## config.mk

```make
export PLATFORM = asap7
export DESIGN_NAME = s2c_pkt_responder_flat
export DESIGN_NICKNAME = d
export VERILOG_FILES = /design/src/rtl/s2c_pkg.sv /design/src/rtl/s2c_pkt_responder_if.sv /design/src/rtl/s2c_pkt_buf.sv /design/src/rtl/s2c_pkt_responder.sv /design/src/flat_wrapper.sv
export SDC_FILE = /design/constraint.sdc
export NUM_CORES = 1
export LEC_CHECK = 0
export BUFFER_PORTS_ARGS = -buffer_cell BUFx2_ASAP7_75t_R
export CAP_MARGIN = 20
export CELL_PAD_IN_SITES_DETAIL_PLACEMENT = 1
export CELL_PAD_IN_SITES_GLOBAL_PLACEMENT = 2
export CORE_MARGIN = 0.5
export CORE_UTILIZATION = 38
export CORNER = BC
export CTS_CLUSTER_DIAMETER = 15
export CTS_CLUSTER_SIZE = 25
export DETAILED_ROUTE_END_ITERATION = 12
export PLACE_DENSITY = 0.74
export RECOVER_POWER = 50
export SLEW_MARGIN = 20
export SYNTH_ARGS = -nofsm -noshare
export SYNTH_HDL_FRONTEND = slang
export SYNTH_SLANG_ARGS = --single-unit
```

## constraint.sdc

```tcl
# times in ps, capacitances in fF
create_clock -name clk -period 475 [get_ports clk]
set_input_delay 47.5 -clock clk [delete_from_list [all_inputs] [get_ports clk]]
set_output_delay 47.5 -clock clk [all_outputs]
set_load 5 [all_outputs]
```

## src/rtl/s2c_pkg.sv

```systemverilog
// Shared constants, codes and state type for the s2c responder slice.
package s2c_pkg;

  localparam int S2C_DATA_SIZE = 16;
  localparam int S2C_PKT_WORDS = S2C_DATA_SIZE + 3;

  // Function codes carried in the fn word.
  localparam logic [31:0] S2C_FN_ECHO  = 32'd0;
  localparam logic [31:0] S2C_FN_SETUP = 32'd1;
  localparam logic [31:0] S2C_FN_SUM   = 32'd2;
  localparam logic [31:0] S2C_FN_INV   = 32'd3;

  // Return codes written into the ret word.
  localparam logic [31:0] S2C_RET_OK      = 32'h0000_0000;
  localparam logic [31:0] S2C_RET_BADFN   = 32'hFFFF_FFFF;
  localparam logic [31:0] S2C_RET_NOSETUP = 32'hFFFF_FFFE;
  localparam logic [31:0] S2C_RET_BADID   = 32'hFFFF_FFFD;

  // Word offsets inside a packet.
  localparam int S2C_OFS_ID   = 0;
  localparam int S2C_OFS_FN   = 1;
  localparam int S2C_OFS_RET  = 2;
  localparam int S2C_OFS_DATA = 3;

  typedef enum logic [1:0] {
    RX   = 2'd0,
    EXEC = 2'd1,
    TX   = 2'd2
  } s2c_state_e;

  // Return code for a finished request. mask_hit already folds in the id
  // range check, so SUM/INV on an out-of-range id report NOSETUP.
  function automatic logic [31:0] s2c_ret_code(
    input logic [31:0] fn,
    input logic        id_ok,
    input logic        mask_hit,
    input logic [31:0] sum
  );
    logic [31:0] r;
    r = S2C_RET_BADFN;
    if (fn == S2C_FN_ECHO) begin
      r = S2C_RET_OK;
    end else if (fn == S2C_FN_SETUP) begin
      r = id_ok ? S2C_RET_OK : S2C_RET_BADID;
    end else if (fn == S2C_FN_SUM) begin
      r = mask_hit ? sum : S2C_RET_NOSETUP;
    end else if (fn == S2C_FN_INV) begin
      r = mask_hit ? S2C_RET_OK : S2C_RET_NOSETUP;
    end
    return r;
  endfunction

endpackage

```

## src/rtl/s2c_pkt_responder_if.sv

```systemverilog
// Request/response word streams between the s2c initiator and responder.
// Handshake: a word moves on a rising edge where valid && ready are both high;
// a source raising valid holds data/last unchanged until that edge, and
// ready may depend combinationally on state but never on valid.
interface s2c_pkt_responder_if;
  logic        rx_valid;
  logic        rx_ready;
  logic [31:0] rx_data;
  logic        rx_last;
  logic        tx_valid;
  logic        tx_ready;
  logic [31:0] tx_data;
  logic        tx_last;

  // Initiator side: sends requests, consumes responses.
  modport master (
    output rx_valid, rx_data, rx_last, tx_ready,
    input  rx_ready, tx_valid, tx_data, tx_last
  );

  // Responder side.
  modport slave (
    input  rx_valid, rx_data, rx_last, tx_ready,
    output rx_ready, tx_valid, tx_data, tx_last
  );
endinterface

```

## src/rtl/s2c_pkt_buf.sv

```systemverilog
// Packet register file: one synchronous write port, one combinational read port.
// Contents have no reset; every word is rewritten before it is read out.
module s2c_pkt_buf #(
  parameter int WORDS = 19,
  parameter int AW    = $clog2(WORDS)
) (
  input  logic          clk,
  input  logic          we,
  input  logic [AW-1:0] waddr,
  input  logic [31:0]   wdata,
  input  logic [AW-1:0] raddr,
  output logic [31:0]   rdata
);

  logic [31:0] mem [WORDS];

  // Single write port shared by RX store and EXEC data/ret update.
  always_ff @(posedge clk) begin
    if (we) begin
      mem[waddr] <= wdata;
    end
  end

  assign rdata = mem[raddr];

endmodule

```

## src/rtl/s2c_pkt_responder.sv

```systemverilog
// Responder end of the s2c function-call protocol: receive a request packet,
// execute it over a fixed number of cycles, then stream the response back.
module s2c_pkt_responder
  import s2c_pkg::*;
#(
  parameter int DATA_SIZE = S2C_DATA_SIZE,
  parameter int MAX_ID    = 8
) (
  input  logic              clk,
  input  logic              rst_n,
  s2c_pkt_responder_if.slave bus,
  output logic              busy,
  output logic              proto_err,
  output logic [MAX_ID-1:0] setup_mask,
  output s2c_state_e        dbg_state
);

  localparam int PKT_WORDS = DATA_SIZE + 3;
  localparam int IDX_W     = $clog2(PKT_WORDS);
  localparam int ID_W      = (MAX_ID > 1) ? $clog2(MAX_ID) : 1;

  localparam logic [IDX_W-1:0] LAST_IDX   = IDX_W'(PKT_WORDS - 1);
  localparam logic [IDX_W-1:0] EXEC_END   = IDX_W'(DATA_SIZE);
  localparam logic [IDX_W-1:0] OFS_DATA_A = IDX_W'(S2C_OFS_DATA);
  localparam logic [IDX_W-1:0] OFS_RET_A  = IDX_W'(S2C_OFS_RET);

  s2c_state_e        state_q, state_d;
  logic [IDX_W-1:0]  idx_q, idx_d;
  logic [31:0]       id_q, id_d;
  logic [31:0]       fn_q, fn_d;
  logic [31:0]       sum_q, sum_d;
  logic [MAX_ID-1:0] mask_q, mask_d;
  logic              err_q, err_d;

  logic              buf_we;
  logic [IDX_W-1:0]  buf_waddr;
  logic [31:0]       buf_wdata;
  logic [IDX_W-1:0]  buf_raddr;
  logic [31:0]       buf_rdata;

  logic              rx_ready_c, tx_valid_c, tx_last_c;
  logic [31:0]       tx_data_c;

  logic              id_ok;
  logic              mask_hit;
  logic [ID_W-1:0]   id_idx;

  assign id_ok    = (id_q < 32'(MAX_ID));
  assign id_idx   = id_q[ID_W-1:0];
  assign mask_hit = id_ok && mask_q[id_idx];

  s2c_pkt_buf #(.WORDS(PKT_WORDS), .AW(IDX_W)) u_buf (
    .clk   (clk),
    .we    (buf_we),
    .waddr (buf_waddr),
    .wdata (buf_wdata),
    .raddr (buf_raddr),
    .rdata (buf_rdata)
  );

  // State, index, captured header and setup bookkeeping.
  always_ff @(posedge clk) begin
    if (!rst_n) begin
      state_q <= RX;
      idx_q   <= '0;
      id_q    <= '0;
      fn_q    <= '0;
      sum_q   <= '0;
      mask_q  <= '0;
      err_q   <= 1'b0;
    end else begin
      state_q <= state_d;
      idx_q   <= idx_d;
      id_q    <= id_d;
      fn_q    <= fn_d;
      sum_q   <= sum_d;
      mask_q  <= mask_d;
      err_q   <= err_d;
    end
  end

  // Next state, buffer port control and stream outputs.
  // idx is the store index in RX, the data-walk counter in EXEC (the extra
  // step at EXEC_END writes ret) and the emit index in TX.
  always_comb begin
    state_d    = state_q;
    idx_d      = idx_q;
    id_d       = id_q;
    fn_d       = fn_q;
    sum_d      = sum_q;
    mask_d     = mask_q;
    err_d      = 1'b0;
    buf_we     = 1'b0;
    buf_waddr  = idx_q;
    buf_wdata  = bus.rx_data;
    buf_raddr  = idx_q;
    rx_ready_c = 1'b0;
    tx_valid_c = 1'b0;
    tx_last_c  = 1'b0;
    tx_data_c  = '0;

    case (state_q)
      RX: begin
        rx_ready_c = 1'b1;
        if (bus.rx_valid) begin
          buf_we    = 1'b1;
          buf_waddr = idx_q;
          buf_wdata = bus.rx_data;
          if (idx_q == IDX_W'(S2C_OFS_ID)) id_d = bus.rx_data;
          if (idx_q == IDX_W'(S2C_OFS_FN)) fn_d = bus.rx_data;
          if (idx_q == LAST_IDX) begin
            idx_d = '0;
            if (bus.rx_last) begin
              state_d = EXEC;
              sum_d   = '0;
            end else begin
              err_d = 1'b1;
            end
          end else if (bus.rx_last) begin
            idx_d = '0;
            err_d = 1'b1;
          end else begin
            idx_d = idx_q + 1'b1;
          end
        end
      end

      EXEC: begin
        if (idx_q < EXEC_END) begin
          buf_raddr = OFS_DATA_A + idx_q;
          sum_d     = sum_q + buf_rdata;
          if (fn_q == S2C_FN_INV && mask_hit) begin
            buf_we    = 1'b1;
            buf_waddr = OFS_DATA_A + idx_q;
            buf_wdata = ~buf_rdata;
          end
          idx_d = idx_q + 1'b1;
        end else begin
          buf_raddr = '0;
          buf_we    = 1'b1;
          buf_waddr = OFS_RET_A;
          buf_wdata = s2c_ret_code(fn_q, id_ok, mask_hit, sum_q);
          if (fn_q == S2C_FN_SETUP && id_ok) begin
            mask_d[id_idx] = 1'b1;
          end
          idx_d   = '0;
          state_d = TX;
        end
      end

      TX: begin
        tx_valid_c = 1'b1;
        buf_raddr  = idx_q;
        tx_data_c  = buf_rdata;
        tx_last_c  = (idx_q == LAST_IDX);
        if (bus.tx_ready) begin
          if (idx_q == LAST_IDX) begin
            idx_d   = '0;
            state_d = RX;
          end else begin
            idx_d = idx_q + 1'b1;
          end
        end
      end

      default: begin
        state_d = RX;
        idx_d   = '0;
      end
    endcase
  end

  assign bus.rx_ready = rx_ready_c;
  assign bus.tx_valid = tx_valid_c;
  assign bus.tx_data  = tx_data_c;
  assign bus.tx_last  = tx_last_c;

  // A packet is in flight once RX has stored a word or the FSM left RX.
  assign busy       = (state_q != RX) || (idx_q != '0);
  assign proto_err  = err_q;
  assign setup_mask = mask_q;
  assign dbg_state  = state_q;

endmodule
```

## src/flat_wrapper.sv

```systemverilog
// flat-port wrapper written by rule: the top's interface ports become plain ports
module s2c_pkt_responder_flat import s2c_pkg::*;
#(
  parameter int DATA_SIZE = S2C_DATA_SIZE,
  parameter int MAX_ID    = 8
)
  (clk, rst_n, busy, proto_err, setup_mask, dbg_state, bus_rx_valid, bus_rx_data, bus_rx_last, bus_tx_ready, bus_rx_ready, bus_tx_valid, bus_tx_data, bus_tx_last);
  s2c_pkt_responder_if bus_i ();
  input  logic clk;
  input  logic rst_n;
  output logic busy;
  output logic proto_err;
  output logic [MAX_ID-1:0] setup_mask;
  output s2c_state_e dbg_state;
  input wire logic [$bits(bus_i.rx_valid)-1:0] bus_rx_valid;
  input wire logic [$bits(bus_i.rx_data)-1:0] bus_rx_data;
  input wire logic [$bits(bus_i.rx_last)-1:0] bus_rx_last;
  input wire logic [$bits(bus_i.tx_ready)-1:0] bus_tx_ready;
  output wire logic [$bits(bus_i.rx_ready)-1:0] bus_rx_ready;
  output wire logic [$bits(bus_i.tx_valid)-1:0] bus_tx_valid;
  output wire logic [$bits(bus_i.tx_data)-1:0] bus_tx_data;
  output wire logic [$bits(bus_i.tx_last)-1:0] bus_tx_last;
  assign bus_i.rx_valid = bus_rx_valid;
  assign bus_i.rx_data = bus_rx_data;
  assign bus_i.rx_last = bus_rx_last;
  assign bus_i.tx_ready = bus_tx_ready;
  assign bus_rx_ready = bus_i.rx_ready;
  assign bus_tx_valid = bus_i.tx_valid;
  assign bus_tx_data = bus_i.tx_data;
  assign bus_tx_last = bus_i.tx_last;
  s2c_pkt_responder #(.DATA_SIZE(DATA_SIZE), .MAX_ID(MAX_ID)) u_core (.clk(clk), .rst_n(rst_n), .bus(bus_i), .busy(busy), .proto_err(proto_err), .setup_mask(setup_mask), .dbg_state(dbg_state));
endmodule
```

Word-level counts from Yosys, hierarchy flattened:

Memories as Yosys holds them, arrays and structs flattened.
Cells that the tools add are included.

* add/subtract/negate cells: 3
* $lt $le $gt $ge: 4
* eq/ne operators: 14
* muxes and demuxes: 51
* bitwise operators: 3
* reduce and logical (&&, ||, !) cells: 18

Operators by type and width (number)
* 32-bit 2-to-1 mux: 15
* 32-bit by 2-bit == test with 1-bit output, second input constant: 2
* 32-bit case mux with 2 select lines: 1
* 5-bit 2-to-1 mux: 11
* 32-bit adder: 1
* 32-bit by 1-bit == test with 1-bit output, second input constant: 1
* 32-bit zero test: 1
* 32-bit by 4-bit < comparator with 1-bit output, second input constant: 1
* 32-bit NOT: 1
* 5-bit case mux with 3 select lines: 1
* 1-bit 2-to-1 mux: 13
* 2-bit 2-to-1 mux: 6
* 3-bit AND reduction: 4
* 2-bit inequality test, second input constant: 4
* 8-bit OR: 1
* 2-bit by 1-bit inequality test with 1-bit output, second input constant: 3
* 2-bit case mux with 3 select lines: 1
* 6-bit AND reduction: 1
* 2-bit by 5-bit adder with 5-bit output, first input constant: 1
* 5-bit by 1-bit adder with 5-bit output, second input constant: 1
* 5-bit by 1-bit == test with 1-bit output, second input constant: 1
* 5-bit == test, second input constant: 1
* 5-bit zero test: 1
* 5-bit < comparator, second input constant: 1
* 15 further kinds: 19

* flip-flop bits (word level): 112
* bits in writable memories: 608
* bits of input ports: 37
* output and inout port bits: 47
* word-level logic and storage cells: 101
* memories: 1

Memory list
* u_core.u_buf.mem: depth 19, width 32, read ports 1, clocked after Yosys merged registers in 0, wr ports 1, line s2c_pkt_buf.sv:15 `logic [31:0] mem [WORDS];`

Logic depth before layout (Yosys ltp):

Gate-level depths: netlist of run 1.

* depth in word-level cells: 10
* gate-level depth with buffers: 24
* mapped depth without buffers: 19

By module:

From an unflattened synthesis of run 1, not the netlist that was laid out.

* cell total of the unflattened synthesis: 4145
* area, all modules: 528.962 sq um

By module, submodules not included
* s2c_pkt_buf: times used 1, cells an instance 3036, area an instance 398.092 sq um, seq. area each 177.293 sq um
* s2c_pkt_responder: times used 1, cells an instance 1109, area an instance 130.870 sq um, seq. area each 32.659 sq um

Worst setup path before layout of run 1:

No wires, ideal clock.

* path kind: reg-to-reg
* start point: register u_core.idx_q[0]
* end point: register u_core.sum_q[28]
* library setup time: 14.9 ps
* arrival time: 500.2 ps
* data required time: 460.1 ps
* slack: -40.1 ps
* cell stages (with the launch flop): 23
* path buffers: 3
* clock period less this slack: 515.1 ps
* cells stage by stage: DFFHQNx1 BUFx12f AND2x4 OR5x1 NAND3x1 BUFx3 BUFx3 AND4x1 OR4x1 AO22x1 NOR2x1 INVx1 FAx1 OR2x2 OA211x2 AO221x1 AO21x1 OA211x2 OA211x2 OAI21x1 AO21x1 AND5x1 OR4x2

* word-level cells in the longest chain between the ends: 7
* elaborated cells between the ends (all ways): 12
* classes of those cells: add/sub: 2; order compare: 1; eq/ne: 3; mux: 4; reduce/logical: 1; memory: 1

Ends and longest elaborated chain
* start: declaration: line s2c_pkt_responder.sv:28 `logic [IDX_W-1:0] idx_q, idx_d;`
* start signal: assignment: line s2c_pkt_responder.sv:73 `idx_q <= idx_d;`
* 2-bit by 5-bit adder with 5-bit output or 5-bit < comparator (tied branches): line s2c_pkt_responder.sv:130, s2c_pkt_responder.sv:129
* 5-bit 2-to-1 mux: line s2c_pkt_responder.sv:129 `if (idx_q < EXEC_END) begin`
* 5-bit 2-to-1 mux: line s2c_pkt_responder.sv:102 `case (state_q)`
* memory 19 x 32 bit
* 32-bit adder: line s2c_pkt_responder.sv:131 `sum_d = sum_q + buf_rdata;`
* 32-bit 2-to-1 mux: line s2c_pkt_responder.sv:129
* 32-bit case mux with 2 select lines: line s2c_pkt_responder.sv:102
* end signal: assignment: line s2c_pkt_responder.sv:76 `sum_q <= sum_d;`
* end: declaration: line s2c_pkt_responder.sv:31 `logic [31:0] sum_q, sum_d;`

Several ways; a longest one is shown, not always the timed one. The select of a mux whose other input is x is not followed.
A chain may end at the register's enable or synchronous reset.

Worst setup path after layout of run 1:

* start point: register u_core.idx_q[1]
* end point: register u_core.sum_q[28]

The elaborated chain is that of the path after synthesis.

==> results of run 1 <==
[sequential cells by signal, indices dropped and copies added (netlist names)]
name,flops
u_core.proto_err,1
u_core.idx_q,5
u_core.fn_q,32
u_core.id_q,32
u_core.dbg_state,2
u_core.u_buf.mem,608
u_core.setup_mask,8
u_core.sum_q,32
[stage by stage]
step	utilization (%)	TNS [ps]
6_report	42.87	-180.8
5_1_grt	42.87	-573.9
4_1_cts	41.56	-113.6
3_5_place_dp	40.06	-159.6
3_3_place_gp	40.06	-94.23
2_1_floorplan	-	-57.68
[layer usage]
metal / share of wire, % / GRT usage, % / vias to the layer above
M6: 0.15 / 0 / 0
M4: 8.4 / 2.281 / 145
M7: 0 / 0 / -
M1: - / - / 15900
M3: 49 / 26.95 / 2392
M5: 1.1 / 1.501 / 4
M2: 42 / 33.51 / 26170
[worst reg2reg max path, stage delays in order, from the launching register on]
cell and delay, ps:
DFFHQNx2 52, AND2x4 19, OR5x1 34, BUFx3 19, AO33x2 38, OR3x1 25
AND4x1 13, AO221x1 25, NOR2x1 14, FAx1 24, OR2x2 22, OA211x2 26
AO221x1 24, AO21x1 18, OA211x2 27, OA211x2 27, OAI21x1 13, AO21x2 20
AND5x1 31, OR4x2 14
[final cells by class]
class                           instances  area, sq um
Clock buffer                           39        11.08
Clock inverter                          9        2.333
Fill cell                            8864        840.9
Inverter                               80        3.572
Multi-Input combinational cell       3143        318.9
Sequential cell                       720        210.0
Tap cell                              356        10.38
Timing Repair Buffer                  671        74.78
Timing Repair inverter                  1      0.04374
[what timing repair did]
| action | 4_1_cts | 5_1_grt |
|---|---|---|
| setup endpoints to repair | 41 | 69 |
| hold endpoints to repair | 124 | 0 |
| pin swaps | 22 | 139 |
| resized for setup | 69 | 208 |
| setup buffers | 22 | 84 |
| gates cloned | 2 | 23 |
| hold buffers | 56 | 0 |
[layout by cell type (no fill, tap or decap), types with 7 or more instances in the layout]
master    netlist  final
OA21x2        821    821
DFFHQNx1      720    717
NAND2x1       686    657
BUFx3          35    338
AND3x1        305    301
AO21x1        254    248
OA211x2       179    179
BUFx6f          7    145
OR3x1         136    131
BUFx2         389    123
NOR2x1        109     94
AND2x2         83     80
OR2x2          81     80
INVx1          79     78
OR4x1          79     78
AND4x1         71     70
OAI21x1        47     47
BUFx12f         3     40
XNOR2x2        35     35
AO221x1        37     33
BUFx16f         0     33
AOI21x1        31     31
NAND2x2         1     30
MAJx2          26     26
AO211x2        24     24
AOI211x1       17     17
NOR2x2          1     16
BUFx4f          1     16
AND5x1         14     14
XOR2x2         14     14
AO32x1         11     10
OR5x1           7      7
OAI22x1         7      7
[worst max path at each step]
stage / slack (ps) / endpoint / from
after floorplan: -23 / u_core.sum_q[28] / u_core.idx_q[0]
after global placement: -17 / u_core.sum_q[28] / u_core.idx_q[0]
after detailed placement: -18 / u_core.sum_q[28] / u_core.idx_q[0]
after CTS: -17 / u_core.sum_q[28] / u_core.idx_q[0]
after global routing: -31 / u_core.sum_q[28] / u_core.idx_q[0]
final: -21 / u_core.sum_q[28] / u_core.idx_q[1]
[kinds of logic (layout without fill, tap and decap cells)]
logic type | Yosys count | in the layout | share of synthesized area, %
xor+xnor | 50 | 50 | 1.430
flops | 720 | 720 | 37.37
compound gates | 1472 | 1472 | 28.46
simple gates | 1593 | 1594 | 25.53
buf+inv | 515 | 800 | 6.561
fa+ha+maj | 27 | 27 | 0.6437
[power breakdown]
part           switching (W)  leakage [nW]  internal (W)  total, W
registers           0.000107          96.4       0.00250   0.00261
clock network       0.000854          12.4      0.000687   0.00154
logic               0.000604           390      0.000707   0.00131
total                0.00157           499       0.00389   0.00546
==> flow_summary.yaml, run 1 <==
run_status:
  status: "finished with violations"
  violations: "slew limit, setup timing"
yosys:
  syn_nets: 4415
  syn_inst: 4377
  ys.flop_type: "DFFHQNx1"
  ys_seq_elements: 720
  synth_area_sq_um: 561.8
  yosysWarnings: 1
  synthArstFlopShare_pct: 0
  seq_area_frac_synth_pct: 37.37
  syn_avg_cell_area_sq_um: 0.1283
  ys_top_cells_by_area: "DFFHQNx1 (37%), OA21x2 (15%), NAND2x1 (11%), BUFx2 (5.0%), AND3x1 (4.7%)"
  yosysTopAreaCell: "DFFHQNx1"
  ys_types: 52
  yosysMostFrequentCell: "OA21x2"
  yosysTopAreaCellShare_pct: 37.37
  synth_commonest_cells: "OA21x2 (821), DFFHQNx1 (720), NAND2x1 (686)"
global_route:
  grt_usage_pct: 13.25
  grt_start_max_net_pins: 75
  grt_overflow: 0
  grt_pass1_vias: 37890
  grt_pass1_wl_mm: 25.01
worst_setup_path:
  critical_path_class: "register to register"
  path_delay_family: "compound AO/OA/AOI/OAI gates"
  ff2ff_path_depth: 19
  cp_num_buf_inv: 1
  crit_slowest_cell: "DFFHQNx2"
  arrival_ps: 563
  timing.reg2reg.setup_slack_ps: -21
  start_kind: "register"
  reg2reg_from: "u_core.idx_q[1]"
  critPathMaxFanout: 5
  cp_num_cells: 19
  path_cells: "AND2x4, OR5x1, BUFx3, AO33x2, OR3x1, AND4x1, AO221x1, NOR2x1, FAx1, OR2x2, OA211x2, AO221x1, AO21x1, OA211x2, OA211x2, OAI21x1, AO21x2, AND5x1, OR4x2"
  end_kind: "register"
  cp_slowest_stage_delay_ps: 52
  crit_top_cell: "OA211x2"
  reg2reg_to: "u_core.sum_q[28]"
  required_ps: 542
timing:
  hold_ws_ps: 6.616
  slew_headroom_pct: -0.02305
  final.setup_skew_ps: 11.91
  finalHoldViolCount: 0
  post-route-worst-setup-slack_ps: -21.41
  fin_crit_ps: 496.4
  worst_slew_pin_slew_ps: 320.1
  setup-violations-final: 26
  rsz0062_at_grt: "true"
  max_freq_mhz: 2014
  drv_slew: 1
  fin_crit_sh_pct: 104.5
layout:
  final_area_sq_um: 631.1
  fin_nets: 4691
  final_layout_size_suffix_gt1_share_pct: 45.12
  area_delta_synth_final_pct: 12.35
  diodes: 0
  fin_cells: 5019
job:
  drv_cap: 0
floorplan:
  io-pin-count: 84
  dieWidth_microns: 39.45
  start_util_pct: 38.16
  dieHeight_microns: 39.45
  fp.dieArea_sq_mm: 0.001556
  rows: 142
  coreArea_sq_mm: 0.001472
clock_tree:
  cts.path.max_buffers: 3
  clk_latency_ps: 82
  cts_made_buffers: 36
  cts_tree: "done"
  clkTransAtPathRegs_ps: 17
  cts_sinks: 720
  cts_max_level: 2
  root_buffer: "BUFx8"
pwr:
  peakVddDrop_mv: 3.520
  leakage_nw: 498.8
  powerDensity_mw_per_mm2: 8653
  power.total_w: 0.005461
min_path:
  holdCritStartpoint: "bus_rx_data[25]"
  min_path_type: "primary input to register"
  hold_depth: 3
  min_to: "u_core.u_buf.mem[0][25]"
drt:
  m2Wirelength_mm: 7.605
  via_per_inst: 8.888
  drc: 0
  drt_iter0_markers: 998
  route.m4.wl_mm: 1.539
  routedWlPerCell_microns: 3.632
  ant_nets: 0
  wirelength_mm: 18.23
  dr.pass1.iters: 5
  dr_wl_m3_mm: 8.853
  vias: 44610
placement:
  dp_cells: 4789
  postPlaceCellArea_sq_um: 589.7
  port_buffers: 83
  dp_hpwl_mm: 12.38
  pre_cts_ws_ps: -18.06
  place_congestion: 0.6084
Power figures use the tool's default switching activity.
==> inputs of run 2 (changes only) <==
--- a/config.mk
+++ b/config.mk
@@ -20,4 +20,6 @@
 export SLEW_MARGIN = 20
 export SYNTH_ARGS = -nofsm -noshare
 export SYNTH_HDL_FRONTEND = slang
+export SYNTH_HIERARCHICAL = 1
+export SYNTH_MINIMUM_KEEP_SIZE = 0
 export SYNTH_SLANG_ARGS = --single-unit
==> flow_summary.yaml, run 2 <==
timing:
  rsz0062_at_grt: "true"
  drv_slew: 0
  fin_crit_ps: 479.7
  max_freq_mhz: 2085
  finalHoldViolCount: 0
  worst_slew_pin_slew_ps: 308.8
  fin_crit_sh_pct: 101.0
  setup-violations-final: 8
  post-route-worst-setup-slack_ps: -4.685
  slew_headroom_pct: 3.512
  final.setup_skew_ps: 8.535
min_path:
  min_to: "u_core/fn_q[10]"
  holdCritStartpoint: "bus_rx_data[10]"
  hold_depth: 3
  min_path_type: "primary input to register"
drt:
  via_per_inst: 8.170
  drt_iter0_markers: 1152
  vias: 37640
  dr.pass1.iters: 6
  drc: 0
  ant_nets: 0
  routedWlPerCell_microns: 3.065
  wirelength_mm: 14.12
floorplan:
  dieHeight_microns: 38.31
  start_util_pct: 38.10
  io-pin-count: 84
  dieWidth_microns: 38.31
  fp.dieArea_sq_mm: 0.001468
  rows: 138
  coreArea_sq_mm: 0.001388
layout:
  fin_util_pct: 40.70
  fin_cells: 4607
  area_delta_synth_final_pct: 6.808
  largest_register: "u_core/u_buf/mem"
  most-common-layout-cells: "AO21x1 (1033), DFFHQNx1 (720), NOR2x1 (657)"
  diodes: 0
  final_common_cell: "AO21x1"
  largest_register_ffs: 608
  fin_nets: 4298
  final_layout_size_suffix_gt1_share_pct: 27.88
worst_setup_path:
  required_ps: 539
  end_kind: "register"
  crit_start: "u_core/dbg_state[0]"
  arrival_ps: 544
  start_kind: "register"
  critPathMaxFanout: 18
  path_cells: "INVx3, NAND2x2, AND2x2, AO21x2, BUFx6f, BUFx16f, BUFx12f, BUFx12f, AND2x4, AO21x1, AO221x1, OAI22x1, AO21x2, BUFx3, XNOR2x2, AND4x1, INVx1, OR4x1, AND3x1, XNOR2x2, AND3x1, OA31x2"
  reg2reg_to: "u_core/sum_q[30]"
  reg2reg_from: "u_core/dbg_state[0]"
  critical_path_class: "register to register"
  crit_slowest_cell: "DFFHQNx1"
  cp_slowest_stage_delay_ps: 44
  timing.reg2reg.setup_slack_ps: -5
  ff2ff_path_depth: 22
placement:
  port_buffers: 83
  place_congestion: 0.5764
  pre_cts_ws_ps: -9.656
  dp_cells: 4492
  dp_hpwl_mm: 9.567
yosys:
  synthArstFlopShare_pct: 0
  synth_area_sq_um: 529.0
  ys_types: 45
  syn_inst: 4145
  ys_top_cells_by_area: "DFFHQNx1 (40%), AO21x1 (17%), NOR2x1 (11%), AND2x2 (5.8%), AO221x1 (4.5%)"
  ys.flop_type: "DFFHQNx1"
  yosysMostFrequentCell: "AO21x1"
  syn_avg_cell_area_sq_um: 0.1276
  yosysWarnings: 34
  seq_area_frac_synth_pct: 39.69
  synth_commonest_cells: "AO21x1 (1036), DFFHQNx1 (720), NOR2x1 (659)"
  ys_seq_elements: 720
  syn_nets: 4183
  yosysTopAreaCellShare_pct: 39.69
  yosysTopAreaCell: "DFFHQNx1"
run_status:
  violations: "setup timing"
  status: "finished with violations"
job:
  drv_cap: 0
global_route:
  grt_pass1_vias: 33710
  grt_usage_pct: 11.01
  grt_start_max_net_pins: 80
  grt_pass1_wl_mm: 20.32
  grt_overflow: 0
pwr:
  peakVddDrop_mv: 4.264
  leakage_nw: 390.2
  power.total_w: 0.005011
  powerDensity_mw_per_mm2: 8869
clock_tree:
  cts_made_buffers: 34
  clkTransAtPathRegs_ps: 16
  cts_sinks: 720
  cts_max_level: 2
  clk_latency_ps: 76
  cts.path.max_buffers: 3
  root_buffer: "BUFx8"
  cts_tree: "done"
## run 2: cell count changes in the layout (fill, tap and decap cells not counted), moves of 62 or more
| cell | previous run | this run |
|---|---|---|
| OR3x1 | 131 | 19 |
| NAND2x1 | 657 | 118 |
| NOR2x1 | 94 | 657 |
| BUFx6f | 145 | 83 |
| OA211x2 | 179 | 117 |
| AND3x1 | 301 | 84 |
| AND2x2 | 80 | 338 |
| OR4x1 | 78 | 5 |
| OR2x2 | 80 | 9 |
| INVx1 | 78 | 149 |
| AO21x1 | 248 | 1033 |
| BUFx3 | 338 | 236 |
| AO221x1 | 33 | 163 |
| OA21x2 | 821 | 46 |
## run 2: layer usage
metal / track usage (%) / wire [microns]
M4: 1.619 / 816
M2: 28.08 / 6316
M7: 0 / 0
M3: 22.61 / 6833
M6: 0 / 0
M5: 1.045 / 157
## run 2: logic make-up after synthesis
family,after synthesis,share of synthesized area [%]
flip-flops,720,39.69
XOR/XNOR,62,1.880
AO/OA/AOI/OAI,1491,28.30
AND/OR/NAND/NOR,1297,21.73
adder cells (fa/ha/maj),23,0.5843
buffers and inverters,552,7.814
## run 2: through the flow
step           hold slack, ps  TNS, ps  cell area, sq um
5_1_grt                 3.460   -135.9             565.0
3_3_place_gp            39.87   -13.56             543.7
3_5_place_dp            40.39   -29.73             543.7
2_1_floorplan           38.89   -127.9             530.2
4_1_cts                0.1676        0             559.4
6_report                9.443   -16.12             565.0
## run 2: worst max-delay path, delay by kind of cell, from the launching register on
kind,cells,cell delay (ps)
AOI/OAI and AO/OA,6,113
buffers and inverters,7,114
DFF,1,44
and+or+nand+nor,7,127
xor gates and xnor gates,2,43
## run 2: how the worst max path moves through the flow
stage	cells past startpoint	to	slack, ps
after detailed placement	21	u_core/sum_q[26]	-10
after CTS	16	bus_tx_data[29]	0.5
after global placement	21	u_core/sum_q[26]	-7
after global routing	24	u_core/sum_q[18]	-14
final	22	u_core/sum_q[30]	-5
after floorplan	25	u_core/sum_q[26]	-27
## run 2: area by class of cell
type,count,area (sq um)
clock buffers,36,10.94
multi-input cells,2873,279.0
repair buffers,476,47.88
fillers,8282,823.3
clock inverters,1,0.1458
inverters,155,6.984
well taps,346,10.09
flip-flops and latches,720,210.0
## run 2: report_power, final
part           leakage [nW]  switching [W]  internal, W
combinational           282       0.000458     0.000521
sequential             96.7      0.0000988      0.00250
clock                  11.1       0.000775     0.000658
## run 2: repair_timing
item	CTS	global route
gates cloned	1	10
setup buffers	1	12
pin swaps	2	23
hold endpoints to repair	64	0
hold buffers	54	0
gates resized for setup	10	77
endpoints found under the setup margin	12	28
==> inputs of run 3 (changes only) <==
--- a/config.mk
+++ b/config.mk
@@ -17,6 +17,7 @@
 export DETAILED_ROUTE_END_ITERATION = 12
 export PLACE_DENSITY = 0.74
 export RECOVER_POWER = 50
+export REMOVE_ABC_BUFFERS = 1
 export SLEW_MARGIN = 20
 export SYNTH_ARGS = -nofsm -noshare
 export SYNTH_HDL_FRONTEND = slang
==> flow_summary.yaml, run 3 (synthesis gave the netlist of run 2 again) <==
drt:
  ant_nets: 0
  dr.pass1.iters: 5
  vias: 38990
  drc: 0
  drt_iter0_markers: 1051
  wirelength_mm: 15.40
  routedWlPerCell_microns: 3.291
  via_per_inst: 8.331
timing:
  tns_ps: -119.8
  max_freq_mhz: 2043
  rsz0062_at_grt: "true"
  worst_slew_pin_slew_ps: 425.3
  finalHoldViolCount: 0
  fin_crit_ps: 489.5
  setup-violations-final: 17
  slew_headroom_pct: -32.90
  final.setup_skew_ps: 8.546
  post-route-worst-setup-slack_ps: -14.48
  fin_crit_sh_pct: 103.0
  drv_slew: 63
placement:
  port_buffers: 83
  dp_cells: 4549
  place_congestion: 0.5846
  dp_hpwl_mm: 10.69
  postPlaceCellArea_sq_um: 550.2
floorplan:
  rows: 138
  io-pin-count: 84
  dieHeight_microns: 38.31
  start_util_pct: 38.10
  coreArea_sq_mm: 0.001388
  fp.dieArea_sq_mm: 0.001468
  dieWidth_microns: 38.31
worst_setup_path:
  start_kind: "register"
  timing.reg2reg.setup_slack_ps: -14
  critical_path_class: "register to register"
  reg2reg_to: "u_core/sum_q[26]"
  arrival_ps: 552
  reg2reg_from: "u_core/dbg_state[1]"
  end_kind: "register"
  ff2ff_path_depth: 20
  critPathMaxFanout: 24
  required_ps: 537
clock_tree:
  cts_max_level: 2
  cts_sinks: 720
  cts.path.max_buffers: 3
  cts_made_buffers: 35
  cts_tree: "done"
  root_buffer: "BUFx8"
  clkTransAtPathRegs_ps: 18
  clk_latency_ps: 76
layout:
  diodes: 0
  largest_register: "u_core/u_buf/mem"
  final_layout_size_suffix_gt1_share_pct: 29.33
  final_area_sq_um: 575.9
  fin_cells: 4680
  largest_register_ffs: 608
  most-common-layout-cells: "AO21x1 (1032), DFFHQNx1 (719), NOR2x1 (657)"
  area_delta_synth_final_pct: 8.878
  fin_nets: 4369
  final_common_cell: "AO21x1"
min_path:
  min_path_type: "primary input to register"
  hold_depth: 3
  min_to: "u_core/fn_q[0]"
  holdCritStartpoint: "bus_rx_data[0]"
global_route:
  grt_pass1_wl_mm: 21.60
  grt_start_max_net_pins: 63
  grt_usage_pct: 12.02
  grt_overflow: 0
  grt_pass1_vias: 33860
pwr:
  p_seq_share_pct: 51.3
  sw_frac_of_total_pct: 26.72
  p_comb_share_pct: 19.7
  clkPwrFrac_pct: 29.0
  p_sw_w: 0.001353
  peakVddDrop_mv: 3.427
  powerDensity_mw_per_mm2: 8793
  leakage_nw: 403.7
  internal_power_w: 0.003711
run_status:
  status: "finished with violations"
  violations: "capacitance limit, slew limit, setup timing"
job:
  drv_cap: 1
-- run 3: changes by cell type in the layout (fill, tap and decap cells not counted), moves of 6 or more --
cell,previous run,this run
BUFx12f,13,21
BUFx2,134,107
BUFx3,236,289
BUFx4f,6,12
BUFx6f,83,112
-- run 3: power by group through the flow --
| stage | Combinational (W) | Clock [W] | Sequential, W |
|---|---|---|---|
| floorplan | 0.000698 | 0 | 0.00267 |
| global placement | 0.000928 | 0 | 0.00268 |
| detailed placement | 0.000931 | 0 | 0.00268 |
| CTS | 0.000958 | 0.00148 | 0.00260 |
| global route | 0.00103 | 0.00154 | 0.00260 |
| finish | 0.000997 | 0.00147 | 0.00260 |
-- run 3: metal layers --
layer	wire length (microns)	GRT usage, %	vias up
M7	0	0	-
M6	1	0	0
M5	180	1.209	2
M4	1232	1.826	129
M3	7095	23.31	1939
M2	6893	32.25	22390
M1	-	-	14530
-- run 3: worst max-delay path by stage --
stage,end,start,cells past startpoint
final,u_core/sum_q[26],u_core/dbg_state[1],20
after global routing,u_core/sum_q[26],u_core/dbg_state[1],20
after CTS,u_core/sum_q[18],u_core/idx_q[4],23
after detailed placement,u_core/sum_q[26],u_core/dbg_state[1],20
after global placement,u_core/sum_q[30],u_core/dbg_state[0],22
after floorplan,u_core/sum_q[30],u_core/dbg_state[0],20
-- run 3: what timing repair did --
action | CTS | global route
cloned | 1 | 15
hold buffers | 31 | 1
setup buffers | 29 | 18
endpoints found under the hold margin | 57 | 1
pin swaps | 15 | 39
gates resized for setup | 56 | 82
setup endpoints to repair | 27 | 36
-- run 3: cell type report --
type	count	area [sq um]
Sequential cell	720	210.0
Tap cell	346	10.09
Timing Repair Buffer	546	57.50
Clock inverter	3	0.8311
Clock buffer	37	11.14
Inverter	155	6.955
Fill cell	8395	812.4
Multi-Input combinational cell	2873	279.4
-- run 3: per-stage QoR --
stage,utilization (%),worst slack (ps),hold slack [ps],total power (W)
global placement,39.63,-14.47,40.13,0.003611
CTS,41.03,-4.547,0.1131,0.005045
finish,41.48,-14.48,8.029,0.005064
detailed placement,39.63,-15.64,40.61,0.003613
floorplan,-,-1148,38.89,0.003368
global route,41.48,-24.30,1.122,0.005178
-- run 3: worst max-delay path, cell delays in order, from the launching register on --
cell and delay [ps]:
DFFHQNx2 53, NAND2x2 18, AND2x2 16, AO21x2 21, BUFx6f 18, INVx6 7
BUFx6f 16, AO21x1 27, AO221x1 24, OAI22x1 13, AO21x2 16, XNOR2x2 24
BUFx3 14, AND4x1 23, AND3x1 20, AOI221x1 24, OA21x2 25, OA21x2 17
XNOR2x2 22, AND3x1 19, OA31x2 20
